### src/rtl/instr_encoder_loader.sv
// instr_encoder_loader
// Accepts symbolic RV32I instruction descriptors over a valid/ready stream,
// assembles each one into a 32-bit machine word and writes the words into
// instruction memory at consecutive word addresses starting at BASE_ADDR.
// Illegal opcodes, out-of-range or misaligned immediates, and memory overflow
// abort the session with an error code.
module instr_encoder_loader #(
    parameter int          ADDR_WIDTH = 8,
    parameter int unsigned BASE_ADDR  = 32'd0
) (
    input  logic                  clk,
    input  logic                  rst,
    input  logic                  start,
    input  logic                  in_valid,
    output logic                  in_ready,
    input  logic [3:0]            op,
    input  logic [4:0]            rd,
    input  logic [4:0]            rs1,
    input  logic [4:0]            rs2,
    input  logic [31:0]           imm,
    input  logic                  last,
    output logic                  mem_we,
    output logic [ADDR_WIDTH+1:0] mem_addr,
    output logic [31:0]           mem_wdata,
    output logic [ADDR_WIDTH:0]   word_count,
    output logic                  done,
    output logic                  err,
    output logic [1:0]            err_code
);

    // Descriptor op classes
    localparam logic [3:0] OP_ADD  = 4'd0;
    localparam logic [3:0] OP_SUB  = 4'd1;
    localparam logic [3:0] OP_AND  = 4'd2;
    localparam logic [3:0] OP_OR   = 4'd3;
    localparam logic [3:0] OP_ADDI = 4'd4;
    localparam logic [3:0] OP_LW   = 4'd5;
    localparam logic [3:0] OP_SW   = 4'd6;
    localparam logic [3:0] OP_BEQ  = 4'd7;
    localparam logic [3:0] OP_BNE  = 4'd8;

    // RV32I major opcodes
    localparam logic [6:0] OPC_R    = 7'b0110011;
    localparam logic [6:0] OPC_IMM  = 7'b0010011;
    localparam logic [6:0] OPC_LOAD = 7'b0000011;
    localparam logic [6:0] OPC_STOR = 7'b0100011;
    localparam logic [6:0] OPC_BRCH = 7'b1100011;

    // Error codes
    localparam logic [1:0] ERR_NONE  = 2'b00;
    localparam logic [1:0] ERR_OP    = 2'b01;
    localparam logic [1:0] ERR_RANGE = 2'b10;
    localparam logic [1:0] ERR_FULL  = 2'b11;

    // Memory depth expressed in word_count's width, and the base byte address
    localparam logic [ADDR_WIDTH:0]   DEPTH_L = {1'b1, {ADDR_WIDTH{1'b0}}};
    localparam logic [ADDR_WIDTH+1:0] BASE_L  = BASE_ADDR[ADDR_WIDTH+1:0];

    typedef enum logic [2:0] {
        S_IDLE   = 3'd0,
        S_ACCEPT = 3'd1,
        S_WRITE  = 3'd2,
        S_DONE   = 3'd3,
        S_ERROR  = 3'd4
    } state_t;

    state_t                state_r;
    logic                  last_r;
    logic [31:0]           enc_word_s;
    logic [1:0]            enc_code_s;
    logic [ADDR_WIDTH:0]   count_inc_s;
    logic [ADDR_WIDTH+1:0] slot_addr_s;

    // A value fits a signed 12-bit field when bits [31:11] are a pure sign extension
    function automatic logic fits_simm12(input logic [31:0] v);
        return (v[31:11] == {21{v[11]}});
    endfunction

    // A branch offset fits the signed 13-bit field and must be halfword aligned
    function automatic logic fits_branch(input logic [31:0] v);
        return (v[31:12] == {20{v[12]}}) && (v[0] == 1'b0);
    endfunction

    // R-type assembly
    function automatic logic [31:0] enc_r(input logic [6:0] f7, input logic [2:0] f3,
                                          input logic [4:0] d, input logic [4:0] s1,
                                          input logic [4:0] s2);
        return {f7, s2, s1, f3, d, OPC_R};
    endfunction

    // I-type assembly
    function automatic logic [31:0] enc_i(input logic [6:0] opc, input logic [2:0] f3,
                                          input logic [4:0] d, input logic [4:0] s1,
                                          input logic [31:0] v);
        return {v[11:0], s1, f3, d, opc};
    endfunction

    // S-type assembly
    function automatic logic [31:0] enc_s(input logic [4:0] s1, input logic [4:0] s2,
                                          input logic [31:0] v);
        return {v[11:5], s2, s1, 3'b010, v[4:0], OPC_STOR};
    endfunction

    // B-type assembly
    function automatic logic [31:0] enc_b(input logic [2:0] f3, input logic [4:0] s1,
                                          input logic [4:0] s2, input logic [31:0] v);
        return {v[12], v[10:5], s2, s1, f3, v[4:1], v[11], OPC_BRCH};
    endfunction

    assign count_inc_s = word_count + {{ADDR_WIDTH{1'b0}}, 1'b1};
    assign slot_addr_s = BASE_L + {word_count[ADDR_WIDTH-1:0], 2'b00};

    // Encode the presented descriptor and classify it; illegal op overrides range errors
    always_comb begin
        enc_word_s = 32'd0;
        enc_code_s = ERR_NONE;
        case (op)
            OP_ADD: enc_word_s = enc_r(7'b0000000, 3'b000, rd, rs1, rs2);
            OP_SUB: enc_word_s = enc_r(7'b0100000, 3'b000, rd, rs1, rs2);
            OP_AND: enc_word_s = enc_r(7'b0000000, 3'b111, rd, rs1, rs2);
            OP_OR:  enc_word_s = enc_r(7'b0000000, 3'b110, rd, rs1, rs2);
            OP_ADDI: begin
                enc_word_s = enc_i(OPC_IMM, 3'b000, rd, rs1, imm);
                if (fits_simm12(imm)) enc_code_s = ERR_NONE;
                else                  enc_code_s = ERR_RANGE;
            end
            OP_LW: begin
                enc_word_s = enc_i(OPC_LOAD, 3'b010, rd, rs1, imm);
                if (fits_simm12(imm)) enc_code_s = ERR_NONE;
                else                  enc_code_s = ERR_RANGE;
            end
            OP_SW: begin
                enc_word_s = enc_s(rs1, rs2, imm);
                if (fits_simm12(imm)) enc_code_s = ERR_NONE;
                else                  enc_code_s = ERR_RANGE;
            end
            OP_BEQ: begin
                enc_word_s = enc_b(3'b000, rs1, rs2, imm);
                if (fits_branch(imm)) enc_code_s = ERR_NONE;
                else                  enc_code_s = ERR_RANGE;
            end
            OP_BNE: begin
                enc_word_s = enc_b(3'b001, rs1, rs2, imm);
                if (fits_branch(imm)) enc_code_s = ERR_NONE;
                else                  enc_code_s = ERR_RANGE;
            end
            default: begin
                enc_word_s = 32'd0;
                enc_code_s = ERR_OP;
            end
        endcase
    end

    // Session FSM; every output is a register updated on state transitions
    always_ff @(posedge clk) begin
        if (rst) begin
            state_r    <= S_IDLE;
            last_r     <= 1'b0;
            in_ready   <= 1'b0;
            mem_we     <= 1'b0;
            mem_addr   <= '0;
            mem_wdata  <= 32'd0;
            word_count <= '0;
            done       <= 1'b0;
            err        <= 1'b0;
            err_code   <= ERR_NONE;
        end else begin
            case (state_r)
                S_IDLE, S_DONE, S_ERROR: begin
                    if (start) begin
                        state_r    <= S_ACCEPT;
                        in_ready   <= 1'b1;
                        word_count <= '0;
                        done       <= 1'b0;
                        err        <= 1'b0;
                        err_code   <= ERR_NONE;
                    end
                end
                S_ACCEPT: begin
                    if (in_valid && in_ready) begin
                        in_ready <= 1'b0;
                        if (enc_code_s != ERR_NONE) begin
                            state_r  <= S_ERROR;
                            err      <= 1'b1;
                            err_code <= enc_code_s;
                        end else begin
                            state_r   <= S_WRITE;
                            mem_we    <= 1'b1;
                            mem_wdata <= enc_word_s;
                            mem_addr  <= slot_addr_s;
                            last_r    <= last;
                        end
                    end
                end
                S_WRITE: begin
                    mem_we     <= 1'b0;
                    word_count <= count_inc_s;
                    if (last_r) begin
                        state_r <= S_DONE;
                        done    <= 1'b1;
                    end else if (count_inc_s == DEPTH_L) begin
                        state_r  <= S_ERROR;
                        err      <= 1'b1;
                        err_code <= ERR_FULL;
                    end else begin
                        state_r  <= S_ACCEPT;
                        in_ready <= 1'b1;
                    end
                end
                default: begin
                    state_r  <= S_IDLE;
                    in_ready <= 1'b0;
                    mem_we   <= 1'b0;
                end
            endcase
        end
    end

endmodule
### config.mk
export PLATFORM = ihp-sg13g2
export DESIGN_NAME = instr_encoder_loader
export DESIGN_NICKNAME = d
export VERILOG_FILES = /design/src/rtl/instr_encoder_loader.sv
export SDC_FILE = /design/constraint.sdc
export NUM_CORES = 1
export LEC_CHECK = 0
export BUFFER_PORTS_ARGS = -buffer_cell sg13g2_buf_4
export CORE_MARGIN = 20
export CORE_UTILIZATION = 25
export DETAILED_ROUTE_END_ITERATION = 10
export PLACE_DENSITY = 0.52
export SLEW_MARGIN = 20
export SYNTH_ARGS = -nofsm -noshare
export SYNTH_HDL_FRONTEND = slang
export SYNTH_SLANG_ARGS = --single-unit
### constraint.sdc
create_clock -name clk -period 4 [get_ports clk]
set_clock_uncertainty 0.05 [all_clocks]
set_input_delay 0.8 -clock clk [delete_from_list [all_inputs] [get_ports clk]]
set_output_delay 0.8 -clock clk [all_outputs]
set_load 0.03 [all_outputs]
Word-level counts from Yosys, hierarchy flattened
Cells that the tools add are included.
Widths: inputs -> output; s select.
{"block": "totals", "out_inout_bits": 57, "in_bits": 56, "register_bits": 59}
{"block": "classes", "bitwise": 3, "n_addsub": 1, "n_mux": 34, "n_reduce_logical": 18, "eq_ne": 23}
{"cell": "$pmux 32 s9", "count": 1}
{"cell": "$eq 20x20->1", "count": 1}
{"cell": "$eq 19x19->1", "count": 1}
{"cell": "$pmux 9 s2", "count": 1}
{"cell": "$eq 4x3->1 const B", "count": 4}
{"cell": "$ne 2x2->1 const B", "count": 8}
{"cell": "$mux 3", "count": 5}
{"cell": "$mux 2", "count": 7}
{"cell": "$mux 1", "count": 12}
{"cell": "$pmux 2 s3", "count": 2}
{"cell": "$add 9x1->9 const B", "count": 1}
{"cell": "$eq 9x9->1 const B", "count": 1}
{"cell": "$mux 9", "count": 1}
{"cell": "$pmux 3 s3", "count": 1}
{"cell": "$reduce_and 3->1", "count": 3}
{"cell": "$eq 4x2->1 const B", "count": 2}
{"cell": "$eq 3x2->1 const B", "count": 2}
{"cell": "$pmux 1 s3", "count": 2}
{"cell": "$reduce_and 6->1", "count": 1}
{"cell": "$reduce_or 3->1", "count": 2}
{"cell": "$eq 4x1->1 const B", "count": 1}
{"cell": "$eq 4x4->1 const B", "count": 1}
{"cell": "$logic_not 4->1", "count": 1}
{"cell": "$pmux 1 s2", "count": 2}
{"cell": "11 further kinds", "count": 16}

Logic depth before layout (Yosys ltp)
Gate-level depths: netlist of run 1.
{"block": "depth", "depth_word": 8, "ltp_mapped": 9}

Worst setup path before layout of run 1
OpenSTA, ideal clock, no wires.
{"block": "synth_path", "path_kind": "input -> register", "startpoint": "in imm[22]", "endpoint": "reg mem_wdata[30]", "arrival_ns": 1.759, "setup_slack_ns": 2.069, "required_time_ns": 3.828, "n_path_buf": 2, "cell_stages": 8, "setup_ns": 0.122, "path_cell_list": "nor4_1 and3_1 mux2_1 a21o_2 and3_1 buf_8 buf_16 mux2_1"}
{"block": "synth_via", "elab_chain_cells": 7, "elab_cells_between_ends": 9, "cone_classes": "eq/ne (2); mux (3); bitwise (1); reduce/logical (3)"}
{"element": "from (decl)", "line": "20", "source": "input logic [31:0] imm,"}
{"element": "$eq 19x19->1", "line": "81", "source": "return (v[31:12] == {20{v[12]}}) && (v[0] == 1'b0);"}
{"element": "$logic_and 1x1->1", "line": "81"}
{"element": "$mux 2", "line": "139, 144"}
{"element": "$pmux 2 s3 (*)", "line": "117", "source": "case (op)"}
{"element": "$reduce_bool 2->1 (*)", "line": "182", "source": "if (enc_code_s != ERR_NONE) begin"}
{"element": "$not 1->1 (no source line) (*)"}
{"element": "$reduce_and 3->1 (no source line) (*)"}
{"element": "to (signal assigned)", "line": "189", "source": "mem_wdata <= enc_word_s;"}
{"element": "to (decl)", "line": "24", "source": "output logic [31:0] mem_wdata,"}
Every way passes the cells marked *; elsewhere a longest branch is shown, timed or not.
A chain may end at the register's enable or synchronous reset.

Worst setup path after layout of run 1
{"block": "layout_path", "startpoint": "in imm[12]", "endpoint": "reg mem_addr[6]"}
{"block": "layout_via", "elab_chain_cells": 7, "elab_cells_between_ends": 9, "cone_classes": "eq/ne (2); mux (3); bitwise (1); reduce/logical (3)"}
{"element": "$eq 19x19->1", "line": "81"}
{"element": "$logic_and 1x1->1", "line": "81"}
{"element": "$mux 2", "line": "139, 144"}
{"element": "$pmux 2 s3 (*)", "line": "117"}
{"element": "$reduce_bool 2->1 (*)", "line": "182"}
{"element": "$not 1->1 (no source line) (*)"}
{"element": "$reduce_and 3->1 (no source line) (*)"}
{"element": "to (signal assigned)", "line": "190", "source": "mem_addr <= slot_addr_s;"}
{"element": "to (decl)", "line": "23", "source": "output logic [ADDR_WIDTH+1:0] mem_addr,"}
Marked as above.

==> flow_summary.yaml, run 1 <==
drt:
  via_count: 3113
  wl_per_cell_um: 26.9
  via_per_inst: 5.52
  dr.pass1.iters: 4
  dr.first_iter.drc_count: 108
  drtAntennaViolNets: 0
  wirelength_um: 15200
  drcViolationCount: 0
timing:
  drv_fanout: 0
  drv_slew: 0
  holdWs_ns: 0.235
  period_needed_ns: 2.31
  max_slew_margin_pct: 87.6
  finalSetupViolCount: 0
  rsz0062_at_grt: "false"
  hold_violations: 0
  worstMarginPinSlew_ns: 0.311
  setup_tns_ns: 0
  clock.fmax_ghz: 0.433
  fin_crit_sh_pct: 57.7
  setup_slack_ns: 1.69
run_status:
  status: "finished, final reports clean"
worst_setup_path:
  startpoint_type: "input pin"
  path_cells: "buf_4, nand4_1, or3_1, a21oi_2, a21o_2, and3_1, buf_1, buf_1, mux2_1"
  setup.worst_path.end: "mem_addr[6]"
  endpoint_kind: "register"
  r2r_end: "mem_addr[6]"
  reg2regPathDepth: 7
  startpoint: "imm[12]"
  crit_fanout: 8
  cp.arrival_ns: 2.32
  cpMostUsedCell: "buf_1"
  worstPathRequired_ns: 4.01
  critPathKind: "in -> reg"
  crit-reg2reg-launch: "state_r[2]"
  ff2ff_setup_slack_ns: 2.40
  cpMaxStageDelayCell: "buf_1"
  slowest_delay_ns: 0.24
cells_and_area:
  instances_no_fill: 564
  drive_gt1_share_pct: 23.6
  fin_nets: 622
  areaGrowthSynthToFinish_pct: 28.5
  diodes: 0
global_route:
  grt_max_degree: 9
  overflow: 0
  antenna_found_initial: 0
  grt_pass1_wl_um: 22900
  grt_pass1_vias: 3360
  track_usage_pct: 4.94
yosys:
  synth_cell_types: 43
  synth_top_cell_area_share_pct: 41.9
  ys_warn_count: 1
  synthSimpleGateAreaFrac_pct: 27.1
  syn_inst: 400
  synthFlopType: "dfrbpq_1"
  synth_area_leaders: "dfrbpq_1, mux2_1, nor2b_1"
  ys_seq_elements: 56
  synth_compound_area_share_pct: 9.02
  yosysTopAreaCell: "dfrbpq_1"
  synth_area_um2: 6550
  syn-mean-instance-area_um2: 16.4
  synthTopCellsByCount: "dfrbpq_1, nor2b_1, mux2_1"
  synth_xor_area_share_pct: 1.77
  synth.most_common_cell: "dfrbpq_1"
  muxShareOfSynthArea_pct: 11.1
  yosysSeqAreaShare_pct: 41.9
  synth_comb_area_leader: "simple AND/OR/NAND/NOR gates"
clock_tree:
  cts_tree: "done"
  cts_made_buffers: 9
  h-tree-depth: 3
  path_clk_slew_ns: 0.03
  clkLatencyLatePin_ns: 0.18
  clockBufferDepth: 2
  cts_root_buf: "buf_8"
  cts_setup_buffers: 0
  cts.sinks: 56
  cts_resized: 0
  ctsHoldBuffers: 0
floorplan:
  taps: 0
  chipHeight_um: 202
  dieArea_um2: 40800
  initial_core_util_pct: 25.6
  num_rows: 42
  die_w_um: 202
  core_um2: 25600
  ioPinCount: 113
power_and_ir_drop:
  leakagePower_uw: 1.11
  irDropWorstVdd_mv: 0.776
  powerDensity_nw_per_um2: 161
place:
  dp_hpwl_um: 12700
  numPortBuffers: 108
  dp_worst_setup_slack_ns: 1.49
  dp.cells: 555
  gp_congestion: 0.563
run:
  max-cap-violations: 0
min_path:
  hp-class: "reg -> reg"
final cells by class:
cell class	count	area, um^2
clock buffer	9	212
fill	1716	17200
inverter	11	72.6
multi-input combinational	295	3210
sequential	56	2740
tie	60	435
timing repair buffer	133	1750
routing by layer:
metal	global-route usage [%]	vias to the layer above	wire (um)
Metal3	8.98	23	7440
Metal5	0	-	0
Metal4	0	0	60
Metal2	11.0	1406	7660
Metal1	-	1684	-
power breakdown:
part	switching, uW	internal, uW
sequential	15.9	793
combinational	133	106
clock	138	166
total	287	1070
worst max-delay path, delay by kind of cell:
family / cells / cell delay (ns)
compound gates: 2 / 0.23
buf+inv: 3 / 0.55
mux: 1 / 0.20
simple gates: 3 / 0.53
worst min-delay path by stage:
| stage | startpoint | to | slack [ns] | cells after the start |
|---|---|---|---|---|
| after floorplan | last_r | done | 0.25 | 2 |
| after global placement | mem_we | mem_we | 0.23 | 2 |
| after detailed placement | done | done | 0.23 | 2 |
| after CTS | done | done | 0.24 | 2 |
| after global routing | done | done | 0.26 | 2 |
| final | done | done | 0.23 | 2 |
per-stage QoR:
stage	total power (uW)	util, %	cell area, um^2
2_1_floorplan	987	-	6970
3_3_place_gp	1060	32.1	8210
3_5_place_dp	1060	32.1	8210
4_1_cts	1370	32.9	8420
5_1_grt	1410	32.9	8420
6_report	1350	32.9	8420
registers in the layout, indices dropped and copies added, names as in the netlist:
name and flops:
last_r 1, mem_we 1, err_code 2, mem_addr 8, done 1, word_count 9
mem_wdata 29, in_ready 1, err 1, state_r 3
placed cells by master (no fill, tap or decap), types with 13 or more instances in the layout:
cell type / Yosys / final
nor2b_1: 55 / 55
a22oi_1: 19 / 19
nor3_1: 13 / 13
buf_1: 19 / 25
o21ai_1: 14 / 14
a21oi_1: 16 / 16
nand2_1: 14 / 14
nand3_1: 14 / 14
dfrbpq_1: 56 / 56
and2_1: 16 / 16
mux2_1: 40 / 40
tiehi: 1 / 56
nor2_1: 30 / 30
buf_4: 3 / 108
cells by family (layout without fill, tap and decap cells):
group	Yosys count	after routing
flops	56	56
buf+inv	47	153
simple gates	190	190
other cells	2	60
compound gates	57	57
mux	40	40
xor+xnor	8	8
No activity file was read; power rests on OpenSTA's default activity.
==> run 2: changes to the inputs <==
--- a/config.mk
+++ b/config.mk
@@ -9,7 +9,7 @@
 export CORE_MARGIN = 20
 export CORE_UTILIZATION = 25
 export DETAILED_ROUTE_END_ITERATION = 10
-export PLACE_DENSITY = 0.52
+export PLACE_DENSITY = 0.54
 export SLEW_MARGIN = 20
 export SYNTH_ARGS = -nofsm -noshare
 export SYNTH_HDL_FRONTEND = slang
==> constraint.sdc (replaced) <==
create_clock -name clk -period 1.9 [get_ports clk]
set_clock_uncertainty 0.05 [all_clocks]
set_input_delay 0.38 -clock clk [delete_from_list [all_inputs] [get_ports clk]]
set_output_delay 0.38 -clock clk [all_outputs]
set_load 0.03 [all_outputs]
==> flow_summary.yaml, run 2 (synthesis gave the netlist of run 1 again) <==
power_and_ir_drop:
  leakagePower_uw: 1.12
  irDropWorstVdd_mv: 6.64
  powerDensity_nw_per_um2: 337
drt:
  wirelength_um: 15200
  via_count: 3130
  via_per_inst: 5.55
  drcViolationCount: 0
  drtAntennaViolNets: 0
  dr.first_iter.drc_count: 102
  dr.pass1.iters: 4
  wl_per_cell_um: 27.0
cells_and_area:
  largest_reg_flops: 29
  diodes: 0
  fin_nets: 622
  post-route-util_pct: 33.0
  top_register: "mem_wdata"
  layout_common_cells: "buf_4, dfrbpq_1, tiehi, nor2b_1, mux2_1"
  areaGrowthSynthToFinish_pct: 28.7
  final_common_cell: "buf_4"
  design_area_um2: 8440
  drive_gt1_share_pct: 24.3
  reg.largest.list: "mem_wdata x29, word_count x9, mem_addr x8"
timing:
  max_slew_margin_pct: 88.2
  setup_slack_ns: 0.321
  finalSetupViolCount: 0
  worstMarginPinSlew_ns: 0.295
  drv_slew: 0
  rsz0062_at_grt: "false"
  fin_crit_sh_pct: 83.1
  holdWs_ns: 0.240
  drv_fanout: 0
  period_needed_ns: 1.58
  setup_tns_ns: 0
  hold_violations: 0
  clock.fmax_ghz: 0.633
clock_tree:
  clkLatencyLatePin_ns: 0.17
  cts.sinks: 56
  cts_tree: "done"
  cts_made_buffers: 9
  h-tree-depth: 3
  clockBufferDepth: 2
  cts_setup_buffers: 0
  cts_resized: 0
  ctsHoldBuffers: 0
  path_clk_slew_ns: 0.03
  cts_root_buf: "buf_8"
worst_setup_path:
  reg2regPathDepth: 6
  ff2ff_setup_slack_ns: 0.45
  crit-reg2reg-launch: "word_count[1]"
  cp.arrival_ns: 1.59
  endpoint_kind: "register"
  worstPathRequired_ns: 1.91
  r2r_end: "err_code[1]"
  critPathKind: "in -> reg"
  startpoint_type: "input pin"
  crit_fanout: 6
global_route:
  overflow: 0
  antenna_found_initial: 0
  grt_max_degree: 9
  track_usage_pct: 4.98
  grt_pass1_vias: 3300
  grt_pass1_wl_um: 23200
min_path:
  hold_path_depth: 2
  hp-class: "reg -> reg"
  whs_endpoint: "done"
  hp-start: "done"
floorplan:
  taps: 0
  num_rows: 42
  dieArea_um2: 40800
  core_um2: 25600
  initial_core_util_pct: 25.6
  die_w_um: 202
  chipHeight_um: 202
  ioPinCount: 113
place:
  dp_hpwl_um: 12800
  dp_worst_setup_slack_ns: 0.118
  gp_congestion: 0.577
  numPortBuffers: 108
  placed_area_um2: 8220
run:
  max-cap-violations: 0
run_status:
  status: "finished, final reports clean"
[run 2: layout make-up]
class	instances	area, um^2
fillers	1701	17200
multi-input cells	295	3210
flip-flops and latches	56	2740
repair buffers	133	1760
tie cells	60	435
clock buffers	9	212
inverters	11	72.6
[run 2: per-layer routing]
layer   up-vias  share of wire (%)  GRT usage (%)  wire length [um]
Metal2     1408                 51           11.4              7710
Metal1     1694                  -              -                 -
Metal4        0               0.70              0               106
Metal5        -                  0              0                 0
Metal3       28                 49           8.76              7390
[run 2: how the worst max path moves through the flow]
stage,startpoint,endpoint,slack (ns),cells past startpoint
floorplan,imm[22],mem_wdata[30],0.39,8
global placement,imm[21],mem_wdata[17],0.15,8
detailed placement,imm[21],mem_wdata[17],0.12,8
CTS,imm[21],mem_wdata[17],0.31,8
global route,imm[21],mem_wdata[10],0.19,8
finish,imm[30],mem_wdata[17],0.32,8
[run 2: report_power, final]
group | internal (uW) | switching, uW | total, uW
clock | 349 | 285 | 635
combinational | 224 | 273 | 497
sequential | 1670 | 41.5 | 1710
[run 2: per-stage QoR]
| step | power (uW) | std cells |
|---|---|---|
| floorplan | 2080 | 458 |
| global placement | 2220 | 555 |
| detailed placement | 2220 | 555 |
| CTS | 2880 | 564 |
| global route | 2970 | 564 |
| finish | 2840 | 564 |
[run 2: critical path, cell delays in order]
cell and delay, ns:
buf_4 0.07, nand4_1 0.12, nor3_1 0.18, mux2_1 0.16, a21o_2 0.13, and3_1 0.16, buf_1 0.19, mux2_1 0.20
==> run 3: changes to the inputs <==
--- a/config.mk
+++ b/config.mk
@@ -9,7 +9,7 @@
 export CORE_MARGIN = 20
 export CORE_UTILIZATION = 25
 export DETAILED_ROUTE_END_ITERATION = 10
-export PLACE_DENSITY = 0.54
+export PLACE_DENSITY = 0.52
 export SLEW_MARGIN = 20
 export SYNTH_ARGS = -nofsm -noshare
 export SYNTH_HDL_FRONTEND = slang
==> constraint.sdc (replaced) <==
create_clock -name clk -period 1.66 [get_ports clk]
set_clock_uncertainty 0.05 [all_clocks]
set_input_delay 0.332 -clock clk [delete_from_list [all_inputs] [get_ports clk]]
set_output_delay 0.332 -clock clk [all_outputs]
set_load 0.03 [all_outputs]
==> flow_summary.yaml, run 3 (synthesis gave the netlist of run 1 again) <==
global_route:
  track_usage_pct: 5.06
  antenna_found_initial: 0
  grt_pass1_vias: 3357
  overflow: 0
  grt_use_metal3_pct: 9.36
  grt_max_degree: 9
  top_usage_layer: "Metal2"
  use_metal2_pct: 11.0
  grt_pass1_wl_um: 23500
  gr-usage-metal4_pct: 0
cells_and_area:
  multi_input_area_um2: 3210
  largest_reg_flops: 29
  areaGrowthSynthToFinish_pct: 31.6
  nFillCells: 1716
  post-route-util_pct: 33.7
  layout_common_cells: "buf_4, dfrbpq_1, tiehi, nor2b_1, mux2_1"
  reg.largest.list: "mem_wdata x29, word_count x9, mem_addr x8"
  fin_nets: 633
  diodes: 0
  ff_latch_area_um2: 2740
  top_register: "mem_wdata"
  final_common_cell: "buf_4"
  drive_gt1_share_pct: 25.2
floorplan:
  chipHeight_um: 202
  die_w_um: 202
  num_rows: 42
  ioPinCount: 113
  taps: 0
  dieArea_um2: 40800
  core_um2: 25600
  initial_core_util_pct: 25.6
worst_setup_path:
  crit-reg2reg-launch: "word_count[4]"
  reg2regPathDepth: 6
  endpoint_kind: "register"
  worstPathRequired_ns: 1.67
  startpoint_type: "input pin"
  cp.arrival_ns: 1.45
  r2r_end: "err_code[1]"
  ff2ff_setup_slack_ns: 0.23
  critPathKind: "in -> reg"
  crit_fanout: 7
clock_tree:
  cts_setup_buffers: 0
  cts.sinks: 56
  cts_resized: 0
  path_clk_slew_ns: 0.03
  clkLatencyLatePin_ns: 0.18
  cts_made_buffers: 9
  cts_tree: "done"
  clockBufferDepth: 2
  cts_root_buf: "buf_8"
  h-tree-depth: 3
  ctsHoldBuffers: 0
timing:
  max_slew_margin_pct: 87.9
  period_needed_ns: 1.44
  hold_violations: 0
  fin_crit_sh_pct: 87.0
  clock.fmax_ghz: 0.692
  drv_fanout: 0
  rsz0062_at_grt: "false"
  setup_tns_ns: 0
  drv_slew: 0
  worstMarginPinSlew_ns: 0.304
  finalSetupViolCount: 0
min_path:
  hp-start: "done"
  whs_endpoint: "done"
  hold_path_depth: 2
  hp-class: "reg -> reg"
drt:
  wirelength_um: 15200
  drtAntennaViolNets: 0
  via_per_inst: 5.38
  drcViolationCount: 0
  via_count: 3096
  dr.first_iter.drc_count: 95
  dr.pass1.iters: 4
  wl_per_cell_um: 26.5
power_and_ir_drop:
  irDropWorstVdd_mv: 3.40
  powerDensity_nw_per_um2: 380
  total_power_uw: 3280
  leakagePower_uw: 1.11
place:
  gp_congestion: 0.568
  dp_hpwl_um: 12900
  numPortBuffers: 108
run:
  max-cap-violations: 0
run_status:
  status: "finished, final reports clean"
run 3: worst max-delay path by stage:
stage | start | end | depth (start not counted)
after floorplan | imm[22] | mem_wdata[30] | 8
after global placement | imm[21] | last_r | 9
after detailed placement | imm[21] | last_r | 9
after CTS | word_count[4] | err_code[1] | 6
after global routing | word_count[4] | state_r[2] | 6
final | imm[12] | mem_addr[9] | 9
run 3: critical path, cell delays in order:
cell and delay, ns:
buf_4 0.08, nand4_1 0.15, or3_1 0.18, a21oi_2 0.09, a21o_2 0.14, and3_1 0.15
buf_8 0.10, buf_2 0.08, mux2_1 0.15
run 3: stage by stage:
stage               hold slack (ns)  setup slack, ns  instances  cell area, um^2
floorplan                     0.253            0.197        458             6970
global placement              0.233           0.0374        566             8410
detailed placement            0.234           0.0173        566             8410
CTS                           0.245            0.188        575             8620
global route                  0.262           0.0870        575             8620
finish                        0.237            0.215        575             8620
run 3: routing by layer:
metal | up-vias | routed length [um]
Metal5 | - | 0
Metal4 | 0 | 139
Metal3 | 26 | 7800
Metal1 | 1707 | -
Metal2 | 1363 | 7300
run 3: report_power, final:
group          switching, uW  internal, uW
logic                    311           270
registers               49.0          1910
clock network            336           400
run 3: area by class of cell:
type	count	share of cell area [%]
tie	60	5.05
clock buffer	9	2.46
sequential	56	31.8
timing repair buffer	144	22.6
multi-input combinational	295	37.2
inverter	11	0.842
